### src/rtl/ic_cpu_bus_arbiter_pkg.sv
// Shared definitions for the CPU bus arbiter: FSM state encodings and port indices.
package ic_pkg;

    typedef enum logic [1:0] {
        ARB_IDLE = 2'd0,
        ARB_REQ  = 2'd1,
        ARB_RSP  = 2'd2
    } arb_state_e;

    localparam logic ARB_PORT_INSTR = 1'b0;
    localparam logic ARB_PORT_DATA  = 1'b1;

endpackage

### src/rtl/ic_cpu_bus_arbiter_if.sv
// CPU memory bus port: req/gnt request channel plus recv/ack response channel.
interface ic_cpu_bus_if #(
    parameter int AW = 32,
    parameter int DW = 32
);
    logic            req;
    logic            gnt;
    logic            wen;
    logic [DW/8-1:0] strb;
    logic [DW-1:0]   wdata;
    logic [AW-1:0]   addr;
    logic            recv;
    logic            ack;
    logic            error;
    logic [DW-1:0]   rdata;

    // master issues requests and accepts responses; slave serves them
    modport master (
        output req, wen, strb, wdata, addr, ack,
        input  gnt, recv, error, rdata
    );
    modport slave (
        input  req, wen, strb, wdata, addr, ack,
        output gnt, recv, error, rdata
    );
endinterface

### src/rtl/ic_cpu_bus_arbiter_rr2.sv
// Two-way priority picker: a lone requester wins, a tie goes to the prio port.
module ic_arb_rr2 (
    input  logic [1:0] req,
    input  logic       prio,
    output logic       winner
);
    always_comb begin
        winner = prio;
        if (req == 2'b01) begin
            winner = 1'b0;
        end else if (req == 2'b10) begin
            winner = 1'b1;
        end
    end
endmodule

### src/rtl/ic_cpu_bus_arbiter.sv
// Shares one CPU bus port between instruction (s0) and data (s1) requesters.
// Define IC_CPU_BUS_ARBITER_ROUND_ROBIN_EN for round-robin tie breaking; otherwise data always wins ties.
module ic_cpu_bus_arbiter
    import ic_pkg::*;
#(
    parameter int AW = 32,
    parameter int DW = 32
) (
    input  logic          m0_aclk,
    input  logic          m0_aresetn,
    ic_cpu_bus_if.slave   s0,
    ic_cpu_bus_if.slave   s1,
    ic_cpu_bus_if.master  mem
);
    arb_state_e      fsm_q, fsm_d;
    logic            owner_q, owner_d;
    logic            prio;
    logic            winner;
    logic            sel;
    logic            granted;
    logic [1:0]      req_v, ack_v;
    logic [1:0]      gnt_v, recv_v;
    logic            mem_req_c, mem_ack_c;
    logic [AW-1:0]   addr_sel;
    logic [DW-1:0]   wdata_sel;
    logic [DW/8-1:0] strb_sel;

    assign req_v = {s1.req, s0.req};
    assign ack_v = {s1.ack, s0.ack};

    ic_arb_rr2 u_pick (
        .req    (req_v),
        .prio   (prio),
        .winner (winner)
    );

`ifdef IC_CPU_BUS_ARBITER_ROUND_ROBIN_EN
    logic prio_q, prio_d;

    always_comb begin
        prio_d = prio_q;
        if (granted) begin
            prio_d = ~sel;
        end
    end

    always_ff @(posedge m0_aclk or negedge m0_aresetn) begin
        if (!m0_aresetn) begin
            prio_q <= ARB_PORT_DATA;
        end else begin
            prio_q <= prio_d;
        end
    end

    assign prio = prio_q;
`else
    assign prio = ARB_PORT_DATA;
`endif

    always_comb begin
        fsm_d     = fsm_q;
        owner_d   = owner_q;
        sel       = owner_q;
        granted   = 1'b0;
        gnt_v     = 2'b00;
        recv_v    = 2'b00;
        mem_req_c = 1'b0;
        mem_ack_c = 1'b0;
        unique case (fsm_q)
            ARB_IDLE: begin
                sel = winner;
                if (|req_v) begin
                    mem_req_c = 1'b1;
                    owner_d   = winner;
                    if (mem.gnt) begin
                        gnt_v[winner] = 1'b1;
                        granted       = 1'b1;
                        fsm_d         = ARB_RSP;
                    end else begin
                        fsm_d = ARB_REQ;
                    end
                end
            end
            ARB_REQ: begin
                // winner stays locked until granted or it abandons the request
                if (!req_v[owner_q]) begin
                    fsm_d = ARB_IDLE;
                end else begin
                    mem_req_c = 1'b1;
                    if (mem.gnt) begin
                        gnt_v[owner_q] = 1'b1;
                        granted        = 1'b1;
                        fsm_d          = ARB_RSP;
                    end
                end
            end
            ARB_RSP: begin
                recv_v[owner_q] = mem.recv;
                mem_ack_c       = ack_v[owner_q];
                if (mem.recv && ack_v[owner_q]) begin
                    fsm_d = ARB_IDLE;
                end
            end
            default: fsm_d = ARB_IDLE;
        endcase
    end

    always_ff @(posedge m0_aclk or negedge m0_aresetn) begin
        if (!m0_aresetn) begin
            fsm_q   <= ARB_IDLE;
            owner_q <= ARB_PORT_INSTR;
        end else begin
            fsm_q   <= fsm_d;
            owner_q <= owner_d;
        end
    end

    assign addr_sel  = sel ? s1.addr  : s0.addr;
    assign wdata_sel = sel ? s1.wdata : s0.wdata;
    assign strb_sel  = sel ? s1.strb  : s0.strb;

    // handshake outputs are forced low while reset is held, even with requests pending
    assign mem.req   = m0_aresetn & mem_req_c;
    assign mem.ack   = m0_aresetn & mem_ack_c;
    assign mem.wen   = sel ? s1.wen : s0.wen;
    assign mem.addr  = addr_sel;
    assign mem.wdata = wdata_sel;
    assign mem.strb  = strb_sel;

    assign s0.gnt    = m0_aresetn & gnt_v[0];
    assign s1.gnt    = m0_aresetn & gnt_v[1];
    assign s0.recv   = m0_aresetn & recv_v[0];
    assign s1.recv   = m0_aresetn & recv_v[1];
    assign s0.rdata  = mem.rdata;
    assign s1.rdata  = mem.rdata;
    assign s0.error  = mem.error;
    assign s1.error  = mem.error;
endmodule

### src/flat_wrapper.sv
// flat-port wrapper written by rule: the top's interface ports become plain ports
module ic_cpu_bus_arbiter_flat import ic_pkg::*;
#(
    parameter int AW = 32,
    parameter int DW = 32
)
  (m0_aclk, m0_aresetn, s0_req, s0_wen, s0_strb, s0_wdata, s0_addr, s0_ack, s0_gnt, s0_recv, s0_error, s0_rdata, s1_req, s1_wen, s1_strb, s1_wdata, s1_addr, s1_ack, s1_gnt, s1_recv, s1_error, s1_rdata, mem_req, mem_wen, mem_strb, mem_wdata, mem_addr, mem_ack, mem_gnt, mem_recv, mem_error, mem_rdata);
  ic_cpu_bus_if #(.AW(AW), .DW(DW)) s0_i ();
  ic_cpu_bus_if #(.AW(AW), .DW(DW)) s1_i ();
  ic_cpu_bus_if #(.AW(AW), .DW(DW)) mem_i ();
  input  logic m0_aclk;
  input  logic m0_aresetn;
  input wire logic [$bits(s0_i.req)-1:0] s0_req;
  input wire logic [$bits(s0_i.wen)-1:0] s0_wen;
  input wire logic [$bits(s0_i.strb)-1:0] s0_strb;
  input wire logic [$bits(s0_i.wdata)-1:0] s0_wdata;
  input wire logic [$bits(s0_i.addr)-1:0] s0_addr;
  input wire logic [$bits(s0_i.ack)-1:0] s0_ack;
  output wire logic [$bits(s0_i.gnt)-1:0] s0_gnt;
  output wire logic [$bits(s0_i.recv)-1:0] s0_recv;
  output wire logic [$bits(s0_i.error)-1:0] s0_error;
  output wire logic [$bits(s0_i.rdata)-1:0] s0_rdata;
  input wire logic [$bits(s1_i.req)-1:0] s1_req;
  input wire logic [$bits(s1_i.wen)-1:0] s1_wen;
  input wire logic [$bits(s1_i.strb)-1:0] s1_strb;
  input wire logic [$bits(s1_i.wdata)-1:0] s1_wdata;
  input wire logic [$bits(s1_i.addr)-1:0] s1_addr;
  input wire logic [$bits(s1_i.ack)-1:0] s1_ack;
  output wire logic [$bits(s1_i.gnt)-1:0] s1_gnt;
  output wire logic [$bits(s1_i.recv)-1:0] s1_recv;
  output wire logic [$bits(s1_i.error)-1:0] s1_error;
  output wire logic [$bits(s1_i.rdata)-1:0] s1_rdata;
  output wire logic [$bits(mem_i.req)-1:0] mem_req;
  output wire logic [$bits(mem_i.wen)-1:0] mem_wen;
  output wire logic [$bits(mem_i.strb)-1:0] mem_strb;
  output wire logic [$bits(mem_i.wdata)-1:0] mem_wdata;
  output wire logic [$bits(mem_i.addr)-1:0] mem_addr;
  output wire logic [$bits(mem_i.ack)-1:0] mem_ack;
  input wire logic [$bits(mem_i.gnt)-1:0] mem_gnt;
  input wire logic [$bits(mem_i.recv)-1:0] mem_recv;
  input wire logic [$bits(mem_i.error)-1:0] mem_error;
  input wire logic [$bits(mem_i.rdata)-1:0] mem_rdata;
  assign s0_i.req = s0_req;
  assign s0_i.wen = s0_wen;
  assign s0_i.strb = s0_strb;
  assign s0_i.wdata = s0_wdata;
  assign s0_i.addr = s0_addr;
  assign s0_i.ack = s0_ack;
  assign s0_gnt = s0_i.gnt;
  assign s0_recv = s0_i.recv;
  assign s0_error = s0_i.error;
  assign s0_rdata = s0_i.rdata;
  assign s1_i.req = s1_req;
  assign s1_i.wen = s1_wen;
  assign s1_i.strb = s1_strb;
  assign s1_i.wdata = s1_wdata;
  assign s1_i.addr = s1_addr;
  assign s1_i.ack = s1_ack;
  assign s1_gnt = s1_i.gnt;
  assign s1_recv = s1_i.recv;
  assign s1_error = s1_i.error;
  assign s1_rdata = s1_i.rdata;
  assign mem_req = mem_i.req;
  assign mem_wen = mem_i.wen;
  assign mem_strb = mem_i.strb;
  assign mem_wdata = mem_i.wdata;
  assign mem_addr = mem_i.addr;
  assign mem_ack = mem_i.ack;
  assign mem_i.gnt = mem_gnt;
  assign mem_i.recv = mem_recv;
  assign mem_i.error = mem_error;
  assign mem_i.rdata = mem_rdata;
  ic_cpu_bus_arbiter #(.AW(AW), .DW(DW)) u_core (.m0_aclk(m0_aclk), .m0_aresetn(m0_aresetn), .s0(s0_i), .s1(s1_i), .mem(mem_i));
endmodule
### config.mk
export PLATFORM = asap7
export DESIGN_NAME = ic_cpu_bus_arbiter_flat
export DESIGN_NICKNAME = d
export VERILOG_FILES = /design/src/rtl/ic_cpu_bus_arbiter_pkg.sv /design/src/rtl/ic_cpu_bus_arbiter_if.sv /design/src/rtl/ic_cpu_bus_arbiter_rr2.sv /design/src/rtl/ic_cpu_bus_arbiter.sv /design/src/flat_wrapper.sv
export SDC_FILE = /design/constraint.sdc
export NUM_CORES = 1
export LEC_CHECK = 0
export BUFFER_PORTS_ARGS = -buffer_cell BUFx4_ASAP7_75t_R
export CORE_AREA = 1 1 10 10.2
export CORNER = WC
export DETAILED_ROUTE_END_ITERATION = 10
export DIE_AREA = 0 0 11 11.2
export GPL_ROUTABILITY_DRIVEN = 0
export PLACE_DENSITY = 0.83
export SLEW_MARGIN = 20
export SYNTH_ARGS = -nofsm -noshare
export SYNTH_HDL_FRONTEND = slang
export SYNTH_SLANG_ARGS = --single-unit
export TNS_END_PERCENT = 30
### constraint.sdc
# times in ps, capacitances in fF
create_clock -name m0_aclk -period 870 [get_ports m0_aclk]
set_input_delay 43.5 -clock m0_aclk [delete_from_list [all_inputs] [get_ports m0_aclk]]
set_output_delay 43.5 -clock m0_aclk [all_outputs]
set_load 2 [all_outputs]
==> impl_summary.txt, run 1 <==
----------------------------------------------------
[Setup path]
  Kind of start point of the critical path ... register
  Worst-path fanout max ... 37
  Biggest cell delay along the critical path ... ~130 ps
  Arrival time at the worst endpoint ... roughly 570 ps
  Critical Path RT ... around 830 ps
  Slowest cell on the critical path ... DFFASRHQNx1_ASAP7_75t_R
  Category of the critical setup timing path ... reg2out
  Endpoint kind of the worst setup timing path ... primary output
  Cell-by-cell trace of the critical path ... AND4x1 -> NOR2x2 -> BUFx2 -> AO21x1 -> BUFx4

[Timing]
  Headroom to the max-slew limit ... between 20% and 30%
  Max-slew violations ... 0
  Clock tree skew after final layout ... approximately 1.8 ps
  Unrepaired setup endpoints after global routing ... false
  Setup Viol. Count Final ... 0
  Fin. Hold Viols ... 0
  Fin Setup TNS ... 0 ps
  Minimum period implied by the final worst setup slack ... ~610 ps
  Final hold slack ... approximately 16 ps
  Maximum clock frequency ... ~1600 MHz
  Final clock period utilization by the worst path ... about 70%
  Pin slew with the least headroom to its limit ... around 240 ps

[Pwr]
  Net switching power of the design ... between 0.08 and 0.09 mW
  Worst supply voltage drop on vdd ... ~1.3 mV
  Share of power burned in the clock network ... 2.3%
  Part of the power in registers ... approximately 3.5%
  Comb pwr share ... 94.1%
  Power Total ... around 0.22 mW
  Internal portion of total power ... approximately 0.13 mW
  Static leakage power ... between 600 and 700 nW
  Pwr/cell area ... around 5200 nW/um^2
  Sw frac ... about 40%

[Min path]
  HP Class ... in2async

[Global route]
  Aggregate global routing overflow ... 0
  Overall fraction of global-route tracks in use ... under 10%
  Global-route wire length before repair ... 1430 microns
  Number of global-route vias before repair ... 2,921
  Pin count of the biggest net entering global routing ... 70

[Drt]
  M2 WL ... about 300 microns
  Detailed router's first-iteration violation count ... 73
  M4 wire len ... approximately 160 microns
  Average vias per placed instance ... around 6.3
  First-pass iteration count of the detailed router ... 2
  WL/cell ... slightly above 2 microns
  Amount of wire on M3 after detailed routing ... roughly 350 microns
  Final WL ... about 940 microns
  Number of nets still failing antenna checks after routing ... 0
  Number of remaining DRC errors ... 0
  Via count of the routed design ... 2,927

[Clocking]
  Post-CTS Setup Bufs ... 0
  Clk sink count ... 3
  Number of buffers created by CTS ... 3
  Clk Latency, worst-skew pair ... between 40 and 50 ps
  CTS root buffer ... BUFx2_ASAP7_75t_R
  H-tree lvl count ... 1
  Clock slew seen by the registers of the worst setup and hold paths ... around 14 ps
  Maximum clock insertion buffer count ... 2
  Clock tree from TritonCTS ... built

[Layout]
  Ratio of cells with drive above 1 in the final layout ... between 70% and 80%
  Layout Nets ... between 500 and 600
  Synthesis-to-layout area growth ... 73.4%
  Filler Cell Count ... around 420
  Layout Utilization ... between 50% and 60%
  Antenna cell count ... 0

[Outcome]
  Run status ... completed

[Synthesis]
  Library cell with the largest summed area after synthesis ... OA21x2_ASAP7_75t_R
  Gate Count Post-Synth ... 260
  Distinct cells, synth ... 20
  Synth top area share ... approximately 30%
  Mean instance size in the synthesized netlist ... 0.0943 sq um
  Mapped cell area ... roughly 25 sq um
  Ranking of synthesized cells by area ... OA21x2_ASAP7_75t_R 30%, AO21x1_ASAP7_75t_R 22%, BUFx2_ASAP7_75t_R 21%
  Synthesis Warnings ... 1
  Flops & latches, synth ... 3
  Share of the yosys chip area belonging to registers ... under 10%

[Job]
  Max Cap Viol ... 0

[Floorplan]
  Die W ... 11 microns
  Starting utilization of the core area ... 30.7%
  Placeable core region ... around 80 sq um
  Overall die height ... 11.2 microns
  I/O pins ... 320
  Total Die Area ... approximately 120 sq um
  Number of placement rows ... 33

[Placed design]
  I/O Buffers ... 220
  Half-perimeter wire length after detailed placement ... between 700 and 800 microns

----------------------------------------------------
-- synth_stat cells --
| cell | number |
|---|---|
| OA211x2_ASAP7_75t_R | 1 |
| AND2x2_ASAP7_75t_R | 4 |
| BUFx4f_ASAP7_75t_R | 2 |
| AND4x1_ASAP7_75t_R | 5 |
| INVx1_ASAP7_75t_R | 3 |
| NAND2x1_ASAP7_75t_R | 2 |
| OA22x2_ASAP7_75t_R | 1 |
| DFFASRHQNx1_ASAP7_75t_R | 3 |
| AOI21x1_ASAP7_75t_R | 1 |
| AO21x1_ASAP7_75t_R | 61 |
| AO32x1_ASAP7_75t_R | 1 |
| AO21x2_ASAP7_75t_R | 10 |
| AND3x1_ASAP7_75t_R | 3 |
| BUFx3_ASAP7_75t_R | 6 |
| NOR2x2_ASAP7_75t_R | 1 |
| BUFx2_ASAP7_75t_R | 72 |
| OA21x2_ASAP7_75t_R | 71 |
| BUFx6f_ASAP7_75t_R | 11 |
| INVx2_ASAP7_75t_R | 1 |
| TIEHIx1_ASAP7_75t_R | 1 |
-- metal layers --
layer	vias up	part of all wire [%]	track usage (%)
M1	1125	-	-
M3	263	37	14.5
M2	1334	32	17.0
M4	166	17	5.68
M7	-	0	0
M5	39	13	5.46
M6	0	1.8	1.60
-- power by group through the flow --
stage | logic [mW] | clock network [mW] | registers (mW)
2_1_floorplan | 0.142 | 0 | 0.00616
3_3_place_gp | 0.206 | 0 | 0.00774
3_5_place_dp | 0.207 | 0 | 0.00787
4_1_cts | 0.208 | 0.00519 | 0.00784
5_1_grt | 0.216 | 0.00551 | 0.00808
6_report | 0.207 | 0.00514 | 0.00781
-- repair_timing --
| action | in CTS | in global routing |
|---|---|---|
| gates resized for setup | 0 | 0 |
| hold buffers | 1 | 0 |
| hold endpoints to repair | 3 | 0 |
-- cell usage in the layout (no fill, tap or decap) --
cell	netlist	layout
AND2x2_ASAP7_75t_R	4	4
NOR2x2_ASAP7_75t_R	1	1
INVx1_ASAP7_75t_R	3	3
INVx2_ASAP7_75t_R	1	1
DFFASRHQNx1_ASAP7_75t_R	3	3
AND3x1_ASAP7_75t_R	3	3
AO21x1_ASAP7_75t_R	61	61
AO32x1_ASAP7_75t_R	1	1
AND4x1_ASAP7_75t_R	5	5
OA211x2_ASAP7_75t_R	1	1
NAND2x1_ASAP7_75t_R	2	2
BUFx2_ASAP7_75t_R	72	6
AOI21x1_ASAP7_75t_R	1	1
TIEHIx1_ASAP7_75t_R	1	3
BUFx3_ASAP7_75t_R	6	2
AO21x2_ASAP7_75t_R	10	10
BUFx4_ASAP7_75t_R	0	220
BUFx12f_ASAP7_75t_R	0	2
OA22x2_ASAP7_75t_R	1	1
OA21x2_ASAP7_75t_R	71	71
-- kinds of logic (layout without fill, tap and decap cells) --
kind of cell / count (synthesis) / count (layout) / share of synthesized area (%)
flops: 3 / 3 / 4.64
compound gates: 146 / 146 / 57.5
simple gates: 15 / 15 / 5.89
other cells: 1 / 3 / 0.178
buf+inv: 95 / 234 / 31.8
-- per-stage QoR --
step	worst slack, ps	instance area [sq um]	std cells
after CTS	260	42.0	465
final	257	42.5	467
after global routing	227	42.5	467
after floorplan	485	24.6	262
after global placement	324	41.6	460
after detailed placement	314	41.6	460
-- flip-flops by register name (all words and copies together) (netlist names) --
| name | cells |
|---|---|
| u_core.fsm_q | 2 |
| u_core.owner_q | 1 |
-- worst paths after layout --
path	start	endpoint	slack, ps	cells after the start
worst max-delay path	u_core.fsm_q[0]	mem_addr[0]	257	5
worst min-delay path	m0_aresetn	u_core.fsm_q[1]	16	2
worst max register to register	u_core.fsm_q[0]	u_core.owner_q	496	3
worst min register to register	u_core.fsm_q[1]	u_core.fsm_q[0]	132	1
max in group asynchronous	m0_aresetn	u_core.owner_q	839	2
min in group m0_aclk	mem_gnt	u_core.fsm_q[0]	36	3
-- layout make-up --
class / count / area [sq um] / share of cell area [%]
timing repair buffer: 226 / 23.3 / 54.8
multi-input combinational: 161 / 15.5 / 36.6
tap: 66 / 1.92 / 4.53
sequential: 3 / 1.14 / 2.67
clock buffer: 4 / 0.292 / 0.686
inverter: 4 / 0.190 / 0.446
tie: 3 / 0.131 / 0.309
-- critical path, delay by kind of cell, from the launching register on --
family                 cells  cell delay, ps
buffers and inverters      2             158
DFF                        1             129
AOI/OAI and AO/OA          1              53
and+or+nand+nor            2             160
Note: power is estimated with default switching activity, not from simulation.
==> inputs of run 2 (changes only) <==
--- a/config.mk
+++ b/config.mk
@@ -6,12 +6,12 @@
 export NUM_CORES = 1
 export LEC_CHECK = 0
 export BUFFER_PORTS_ARGS = -buffer_cell BUFx4_ASAP7_75t_R
-export CORE_AREA = 1 1 10 10.2
+export CORE_MARGIN = 1
+export CORE_UTILIZATION = 31
 export CORNER = WC
 export DETAILED_ROUTE_END_ITERATION = 10
-export DIE_AREA = 0 0 11 11.2
 export GPL_ROUTABILITY_DRIVEN = 0
-export PLACE_DENSITY = 0.83
+export PLACE_DENSITY = 0.84
 export SLEW_MARGIN = 20
 export SYNTH_ARGS = -nofsm -noshare
 export SYNTH_HDL_FRONTEND = slang
==> constraint.sdc (replaced) <==
# times in ps, capacitances in fF
create_clock -name m0_aclk -period 620 [get_ports m0_aclk]
set_input_delay 31 -clock m0_aclk [delete_from_list [all_inputs] [get_ports m0_aclk]]
set_output_delay 31 -clock m0_aclk [all_outputs]
set_load 2 [all_outputs]
==> impl_summary.txt, run 2 (synthesis gave the netlist of run 1 again) <==
----------------------------------------------------
[Outcome]
  Run status ... completed (unchanged)

[Pwr]
  Sw frac ... 40.4% (was 40.2%)
  Comb pwr share ... 94.0% (was 94.1%)
  Worst supply voltage drop on vdd ... 2.72 mV (was 1.31 mV)
  Pwr/cell area ... 7290 nW/um^2 (was 5180 nW/um^2)
  Share of power burned in the clock network ... 2.4% (was 2.3%)
  Static leakage power ... 618 nW (was 637 nW)
  Part of the power in registers ... 3.6% (was 3.5%)
  Net switching power of the design ... 0.124 mW (was 0.0885 mW)
  Internal portion of total power ... 0.182 mW (was 0.131 mW)

[Layout]
  Commonest non-fill, non-tap cell in the layout ... BUFx4_ASAP7_75t_R (unchanged)
  Layout Nets ... 582 (was 581)
  Ratio of cells with drive above 1 in the final layout ... 79.6% (about the same)
  Register containing the most flip-flops in the final layout ... u_core.fsm_q (unchanged)
  Filler Cell Count ... 402 (was 418)
  Number of flip-flops under the largest register name ... 2 (unchanged)
  Area of combinational cells with multiple inputs ... 15.5 sq um (unchanged)
  Register cell area after layout ... 1.14 sq um (unchanged)
  Leading registers by flop count ... u_core.fsm_q: 2 flops, u_core.owner_q: 1 flops (unchanged)
  Most frequent cells in the layout ... 220 x BUFx4_ASAP7_75t_R, 71 x OA21x2_ASAP7_75t_R, 61 x AO21x1_ASAP7_75t_R (unchanged)
  Number of standard cells in the layout, taps in and fillers out ... 466 (was 467)
  Antenna cell count ... 0 (unchanged)
  Synthesis-to-layout area growth ... 71.8% (was 73.4%)

[Drt]
  Final WL ... 948 microns (was 943 microns)
  Number of remaining DRC errors ... 0 (unchanged)
  First-pass iteration count of the detailed router ... 3 (was 2)
  Number of nets still failing antenna checks after routing ... 0 (unchanged)
  Average vias per placed instance ... 6.52 (was 6.27)
  WL/cell ... 2.03 microns (was 2.02 microns)
  M4 wire len ... 159 microns (was 158 microns)
  M2 WL ... 293 microns (was 299 microns)
  Via count of the routed design ... 3,036 (was 2,927)
  Detailed router's first-iteration violation count ... 52 (was 73)
  Amount of wire on M3 after detailed routing ... 368 microns (was 345 microns)

[Clocking]
  Maximum clock insertion buffer count ... 2 (unchanged)
  Clock slew seen by the registers of the worst setup and hold paths ... 15 ps (was 14 ps)
  Post-cts sizing count ... 0 (unchanged)
  Number of buffers created by CTS ... 3 (unchanged)
  Clock tree from TritonCTS ... built (unchanged)
  CTS root buffer ... BUFx2_ASAP7_75t_R (unchanged)
  Clk sink count ... 3 (unchanged)
  H-tree lvl count ... 1 (unchanged)
  Post-CTS Setup Bufs ... 0 (unchanged)
  Clk Latency, worst-skew pair ... 50 ps (was 49 ps)
  Hold-fix buffer count after cts ... 1 (unchanged)

[Timing]
  Max-slew violations ... 0 (unchanged)
  Final clock period utilization by the worst path ... between 90 and 100%
  Setup Viol. Count Final ... 0 (unchanged)
  Fin. Hold Viols ... 0 (unchanged)
  Headroom to the max-slew limit ... 32.8% (was 24.7%)
  Fin Setup TNS ... 0 ps (unchanged)
  Minimum period implied by the final worst setup slack ... between 500 and 600 ps
  Clock tree skew after final layout ... 2.02 ps (was 1.83 ps)
  Unrepaired setup endpoints after global routing ... false (unchanged)
  Maximum clock frequency ... roughly 1800 MHz
  Pin slew with the least headroom to its limit ... 215 ps (was 241 ps)
  Final hold slack ... 2.43 ps (was 15.6 ps)

[Global route]
  Overall fraction of global-route tracks in use ... 9.35% (was 8.74%)
  Number of global-route vias before repair ... 2,949 (was 2,921)
  Pin count of the biggest net entering global routing ... 41 (was 70)
  Aggregate global routing overflow ... 0 (unchanged)
  Global-route wire length before repair ... 1470 microns (was 1430 microns)

[Job]
  Max Cap Viol ... 0 (unchanged)

[Floorplan]
  Die W ... 10.9 microns (was 11 microns)
  Placeable core region ... 76.5 sq um (was 79.9 sq um)
  Total Die Area ... 119 sq um (was 123 sq um)
  Overall die height ... 10.9 microns (was 11.2 microns)
  Number of placement rows ... 32 (was 33)
  I/O pins ... 320 (unchanged)
  Starting utilization of the core area ... 32.1% (was 30.7%)

[Placed design]
  I/O Buffers ... 220 (unchanged)
  Half-perimeter wire length after detailed placement ... 813 microns (was 791 microns)
  Dpl cells ... 461 (was 460)

[Setup path]
  Cell-by-cell trace of the critical path ... AND4x1 -> BUFx2 -> OA21x2 -> AO21x1 -> BUFx4 (was AND4x1 -> NOR2x2 -> BUFx2 -> AO21x1 -> BUFx4)
  Biggest cell delay along the critical path ... 130 ps (was 129 ps)
  Critical path's top delay family ... buffers and inverters (was simple AND/OR/NAND/NOR gates)
  Critical path buffers and inverters ... 2 (unchanged)
  Arrival time at the worst endpoint ... 530 ps (was 569 ps)
  Critical Path RT ... 589 ps (was 827 ps)
  Endpoint kind of the worst setup timing path ... primary output (unchanged)
  Slowest cell on the critical path ... DFFASRHQNx1_ASAP7_75t_R (unchanged)
  Kind of start point of the critical path ... register (unchanged)
  Category of the critical setup timing path ... reg2out (unchanged)
  Worst-path fanout max ... 40 (was 37)

[Min path]
  HP Class ... in2async (unchanged)

----------------------------------------------------
-- run 2: cell types whose count changed in the layout (fill, tap and decap cells not counted) --
cell,before,now
BUFx12f_ASAP7_75t_R,2,0
BUFx2_ASAP7_75t_R,6,11
BUFx3_ASAP7_75t_R,2,0
-- run 2: final cells by class --
class                      instances  share of cell area (%)
clock buffer                       4                   0.692
inverter                           4                   0.450
multi-input combinational        161                    36.9
sequential                         3                    2.70
tap                               64                    4.43
tie                                3                   0.312
timing repair buffer             227                    54.5
-- run 2: per-stage QoR --
stage	cell area, sq um	power [mW]	setup slack [ps]	utilization (%)
after floorplan	24.6	0.208	248	-
after global placement	41.8	0.300	128	54.6
after detailed placement	41.8	0.302	120	54.6
after CTS	42.1	0.310	64.4	55.0
after global routing	42.1	0.321	39.0	55.0
final	42.1	0.307	59.4	55.0
-- run 2: path summary, 6_finish.rpt --
check,startpoint,end,slack [ps],depth (start not counted)
max,u_core.fsm_q[0],mem_addr[13],59,5
min,m0_aresetn,u_core.owner_q,2,2
max reg2reg,u_core.fsm_q[0],u_core.owner_q,221,4
min reg2reg,u_core.fsm_q[1],u_core.fsm_q[0],133,1
max in group asynchronous,m0_aresetn,u_core.fsm_q[0],602,2
min in group m0_aclk,mem_gnt,u_core.fsm_q[0],23,3
-- run 2: worst reg2reg max path, delay by kind of cell (launching register included) --
kind,cells,stage delay (ps)
buffers and inverters,1,95
AOI/OAI and AO/OA,1,63
and+or+nand+nor,2,75
DFF,1,134
-- run 2: layer usage --
layer  global-route usage, %  part of all wire, %  up-vias
M7                         0                    0        -
M6                      1.08                  1.1        4
M5                      6.32                   12       31
M4                      5.92                   17      168
M3                      15.6                   39      291
M2                      18.1                   31     1415
M1                         -                    -     1127
-- run 2: power groups by stage --
stage / sequential [mW] / clock (mW) / combinational, mW
final: 0.0110 / 0.00733 / 0.289
after global routing: 0.0113 / 0.00776 / 0.302
after CTS: 0.0110 / 0.00738 / 0.291
after detailed placement: 0.0110 / 0 / 0.291
after global placement: 0.0109 / 0 / 0.289
after floorplan: 0.00865 / 0 / 0.199
==> inputs of run 3 (changes only) <==
==> constraint.sdc (replaced) <==
# times in ps, capacitances in fF
create_clock -name m0_aclk -period 620 [get_ports m0_aclk]
set_input_delay 93 -clock m0_aclk [delete_from_list [all_inputs] [get_ports m0_aclk]]
set_output_delay 93 -clock m0_aclk [all_outputs]
set_load 2 [all_outputs]
==> impl_summary.txt, run 3 (synthesis gave the netlist of run 1 again) <==
----------------------------------------------------
[Outcome]
  Run status ... completed (unchanged)

[Clocking]
  Post-CTS Setup Bufs ... 0 (unchanged)
  Post-cts sizing count ... 0 (unchanged)
  H-tree lvl count ... 1 (unchanged)
  Clk sink count ... 3 (unchanged)
  Number of buffers created by CTS ... 3 (unchanged)
  Maximum clock insertion buffer count ... 2 (unchanged)
  Clk Latency, worst-skew pair ... 50 ps (about the same)
  Hold-fix buffer count after cts ... 0 (was 1)
  Clock slew seen by the registers of the worst setup and hold paths ... 15 ps (about the same)
  Clock tree from TritonCTS ... built (unchanged)
  CTS root buffer ... BUFx2_ASAP7_75t_R (unchanged)

[Floorplan]
  Number of placement rows ... 32 (unchanged)
  Starting utilization of the core area ... 32.1% (unchanged)
  Placeable core region ... 76.5 sq um (unchanged)
  Total Die Area ... 119 sq um (unchanged)
  I/O pins ... 320 (unchanged)
  Die W ... 10.9 microns (unchanged)
  Overall die height ... 10.9 microns (unchanged)

[Placed design]
  Placed cell areas ... 41.9 sq um (was 41.8 sq um)
  Half-perimeter wire length after detailed placement ... 818 microns (was 813 microns)
  I/O Buffers ... 220 (unchanged)

[Layout]
  Ratio of cells with drive above 1 in the final layout ... 79.6% (unchanged)
  Synthesis-to-layout area growth ... 71.9% (was 71.8%)
  Most frequent cells in the layout ... 220 x BUFx4_ASAP7_75t_R, 71 x OA21x2_ASAP7_75t_R, 61 x AO21x1_ASAP7_75t_R (unchanged)
  Number of flip-flops under the largest register name ... 2 (unchanged)
  Final Instance Area ... 42.2 sq um (was 42.1 sq um)
  Filler Cell Count ... 409 (was 402)
  Leading registers by flop count ... u_core.fsm_q: 2 flops, u_core.owner_q: 1 flops (unchanged)
  Register containing the most flip-flops in the final layout ... u_core.fsm_q (unchanged)
  Antenna cell count ... 0 (unchanged)
  Commonest non-fill, non-tap cell in the layout ... BUFx4_ASAP7_75t_R (unchanged)
  Layout Nets ... 582 (unchanged)

[Drt]
  Detailed router's first-iteration violation count ... 92 (was 52)
  WL/cell ... 2.03 microns (unchanged)
  Average vias per placed instance ... 6.43 (was 6.52)
  Via count of the routed design ... 2,996 (was 3,036)
  First-pass iteration count of the detailed router ... 3 (unchanged)
  Number of nets still failing antenna checks after routing ... 0 (unchanged)
  Number of remaining DRC errors ... 0 (unchanged)
  Final WL ... 948 microns (unchanged)

[Timing]
  Minimum period implied by the final worst setup slack ... 583 ps (was 561 ps)
  Headroom to the max-slew limit ... 40.8% (was 32.8%)
  Clock tree skew after final layout ... 2.48 ps (was 2.02 ps)
  Unrepaired setup endpoints after global routing ... false (unchanged)
  Max-slew violations ... 0 (unchanged)
  Final clock period utilization by the worst path ... 94.1% (was 90.4%)
  Pin slew with the least headroom to its limit ... 189 ps (was 215 ps)
  Maximum clock frequency ... 1710 MHz (was 1780 MHz)
  Fin Setup TNS ... 0 ps (unchanged)
  Fin. Hold Viols ... 0 (unchanged)
  Setup Viol. Count Final ... 0 (unchanged)

[Min path]
  HP Class ... in2async (unchanged)

[Setup path]
  Critical Path RT ... 527 ps (was 589 ps)
  Category of the critical setup timing path ... reg2out (unchanged)
  Worst flop-to-flop path startpoint ... u_core.fsm_q[0] (unchanged)
  Number of cells on the worst reg-to-reg path ... 5 (was 4)
  Kind of start point of the critical path ... register (unchanged)
  Biggest cell delay along the critical path ... 121 ps (was 130 ps)
  Worst-path fanout max ... 31 (was 40)
  Critical Path Source ... u_core.fsm_q[1] (was u_core.fsm_q[0])
  Cell-by-cell trace of the critical path ... AND4x1 -> BUFx2 -> OA21x2 -> AO21x1 -> BUFx4 (unchanged)
  Minimum setup slack among reg-to-reg paths ... 213 ps (was 221 ps)
  Slowest cell on the critical path ... DFFASRHQNx1_ASAP7_75t_R (unchanged)
  Arrival time at the worst endpoint ... 490 ps (was 530 ps)
  Reg2reg end ... u_core.owner_q (unchanged)
  Endpoint kind of the worst setup timing path ... primary output (unchanged)
  Stages on worst setup path ... 5 (unchanged)
  Critical path buffers and inverters ... 2 (unchanged)
  End point of the critical path ... mem_addr[16] (was mem_addr[13])
  Critical path's top delay family ... buffers and inverters (unchanged)

[Job]
  Max Cap Viol ... 0 (unchanged)

[Global route]
  Global-route wire length before repair ... 1450 microns (was 1470 microns)
  Number of global-route vias before repair ... 2,881 (was 2,949)
  Overall fraction of global-route tracks in use ... 9.23% (was 9.35%)
  Aggregate global routing overflow ... 0 (unchanged)
  Pin count of the biggest net entering global routing ... 45 (was 41)

[Pwr]
  Pwr/cell area ... 7290 nW/um^2 (about the same)
  Static leakage power ... 620 nW (was 618 nW)
  Worst supply voltage drop on vdd ... 2.52 mV (was 2.72 mV)
  Power Total ... 0.307 mW (about the same)

----------------------------------------------------
[run 3: cell types whose count changed in the layout (fill, tap and decap cells not counted)]
cell               previous run  this run
BUFx2_ASAP7_75t_R            11         9
BUFx3_ASAP7_75t_R             0         2
[run 3: area by class of cell]
type                    instances  area, sq um  area share, %
clock buffers                   4        0.292          0.692
inverters                       4        0.190          0.450
multi-input cells             161         15.5           36.9
flip-flops and latches          3         1.14           2.70
well taps                      64         1.87           4.43
tie cells                       3        0.131          0.311
repair buffers                227         23.0           54.5
[run 3: metrics by stage]
| step | instances | setup slack [ps] | utilization, % | hold slack, ps |
|---|---|---|---|---|
| final | 466 | 36.6 | 55.1 | 41.7 |
| after global routing | 466 | 22.9 | 55.1 | 40.8 |
| after CTS | 466 | 42.7 | 55.1 | 41.2 |
| after detailed placement | 462 | 79.9 | 54.7 | 95.6 |
| after global placement | 462 | 82.0 | 54.7 | 95.6 |
| after floorplan | 262 | 186 | - | 64.8 |
[run 3: routing by layer]
layer	vias to the layer above	GRT usage, %	wire [microns]
M7	-	0	0
M6	4	1.08	10
M5	34	5.66	113
M4	165	6.32	164
M3	297	15.4	365
M2	1369	17.9	294
M1	1127	-	-
[run 3: worst min-delay path by stage]
stage / from / to / slack (ps) / depth (start not counted)
3_3_place_gp: m0_aresetn / u_core.fsm_q[0] / 96 / 1
5_1_grt: m0_aresetn / u_core.owner_q / 41 / 1
6_report: m0_aresetn / u_core.owner_q / 42 / 1
3_5_place_dp: m0_aresetn / u_core.fsm_q[1] / 96 / 1
2_1_floorplan: m0_aresetn / u_core.fsm_q[0] / 65 / 0
4_1_cts: m0_aresetn / u_core.owner_q / 41 / 1
[run 3: worst reg2reg max path, stage delays in order (launching register included)]
cell	delay (ps)
DFFASRHQNx1_ASAP7_75t_R	107
BUFx2_ASAP7_75t_R	55
AOI21x1_ASAP7_75t_R	32
NOR2x2_ASAP7_75t_R	22
BUFx2_ASAP7_75t_R	98
OA21x2_ASAP7_75t_R	62
[run 3: report_power, final]
group	internal [mW]	switching (mW)	leakage (nW)	total, mW
registers	0.00710	0.00345	6.92	0.0106
clock network	0.00500	0.00231	3.77	0.00731
logic	0.170	0.119	609	0.290
total	0.182	0.124	620	0.307
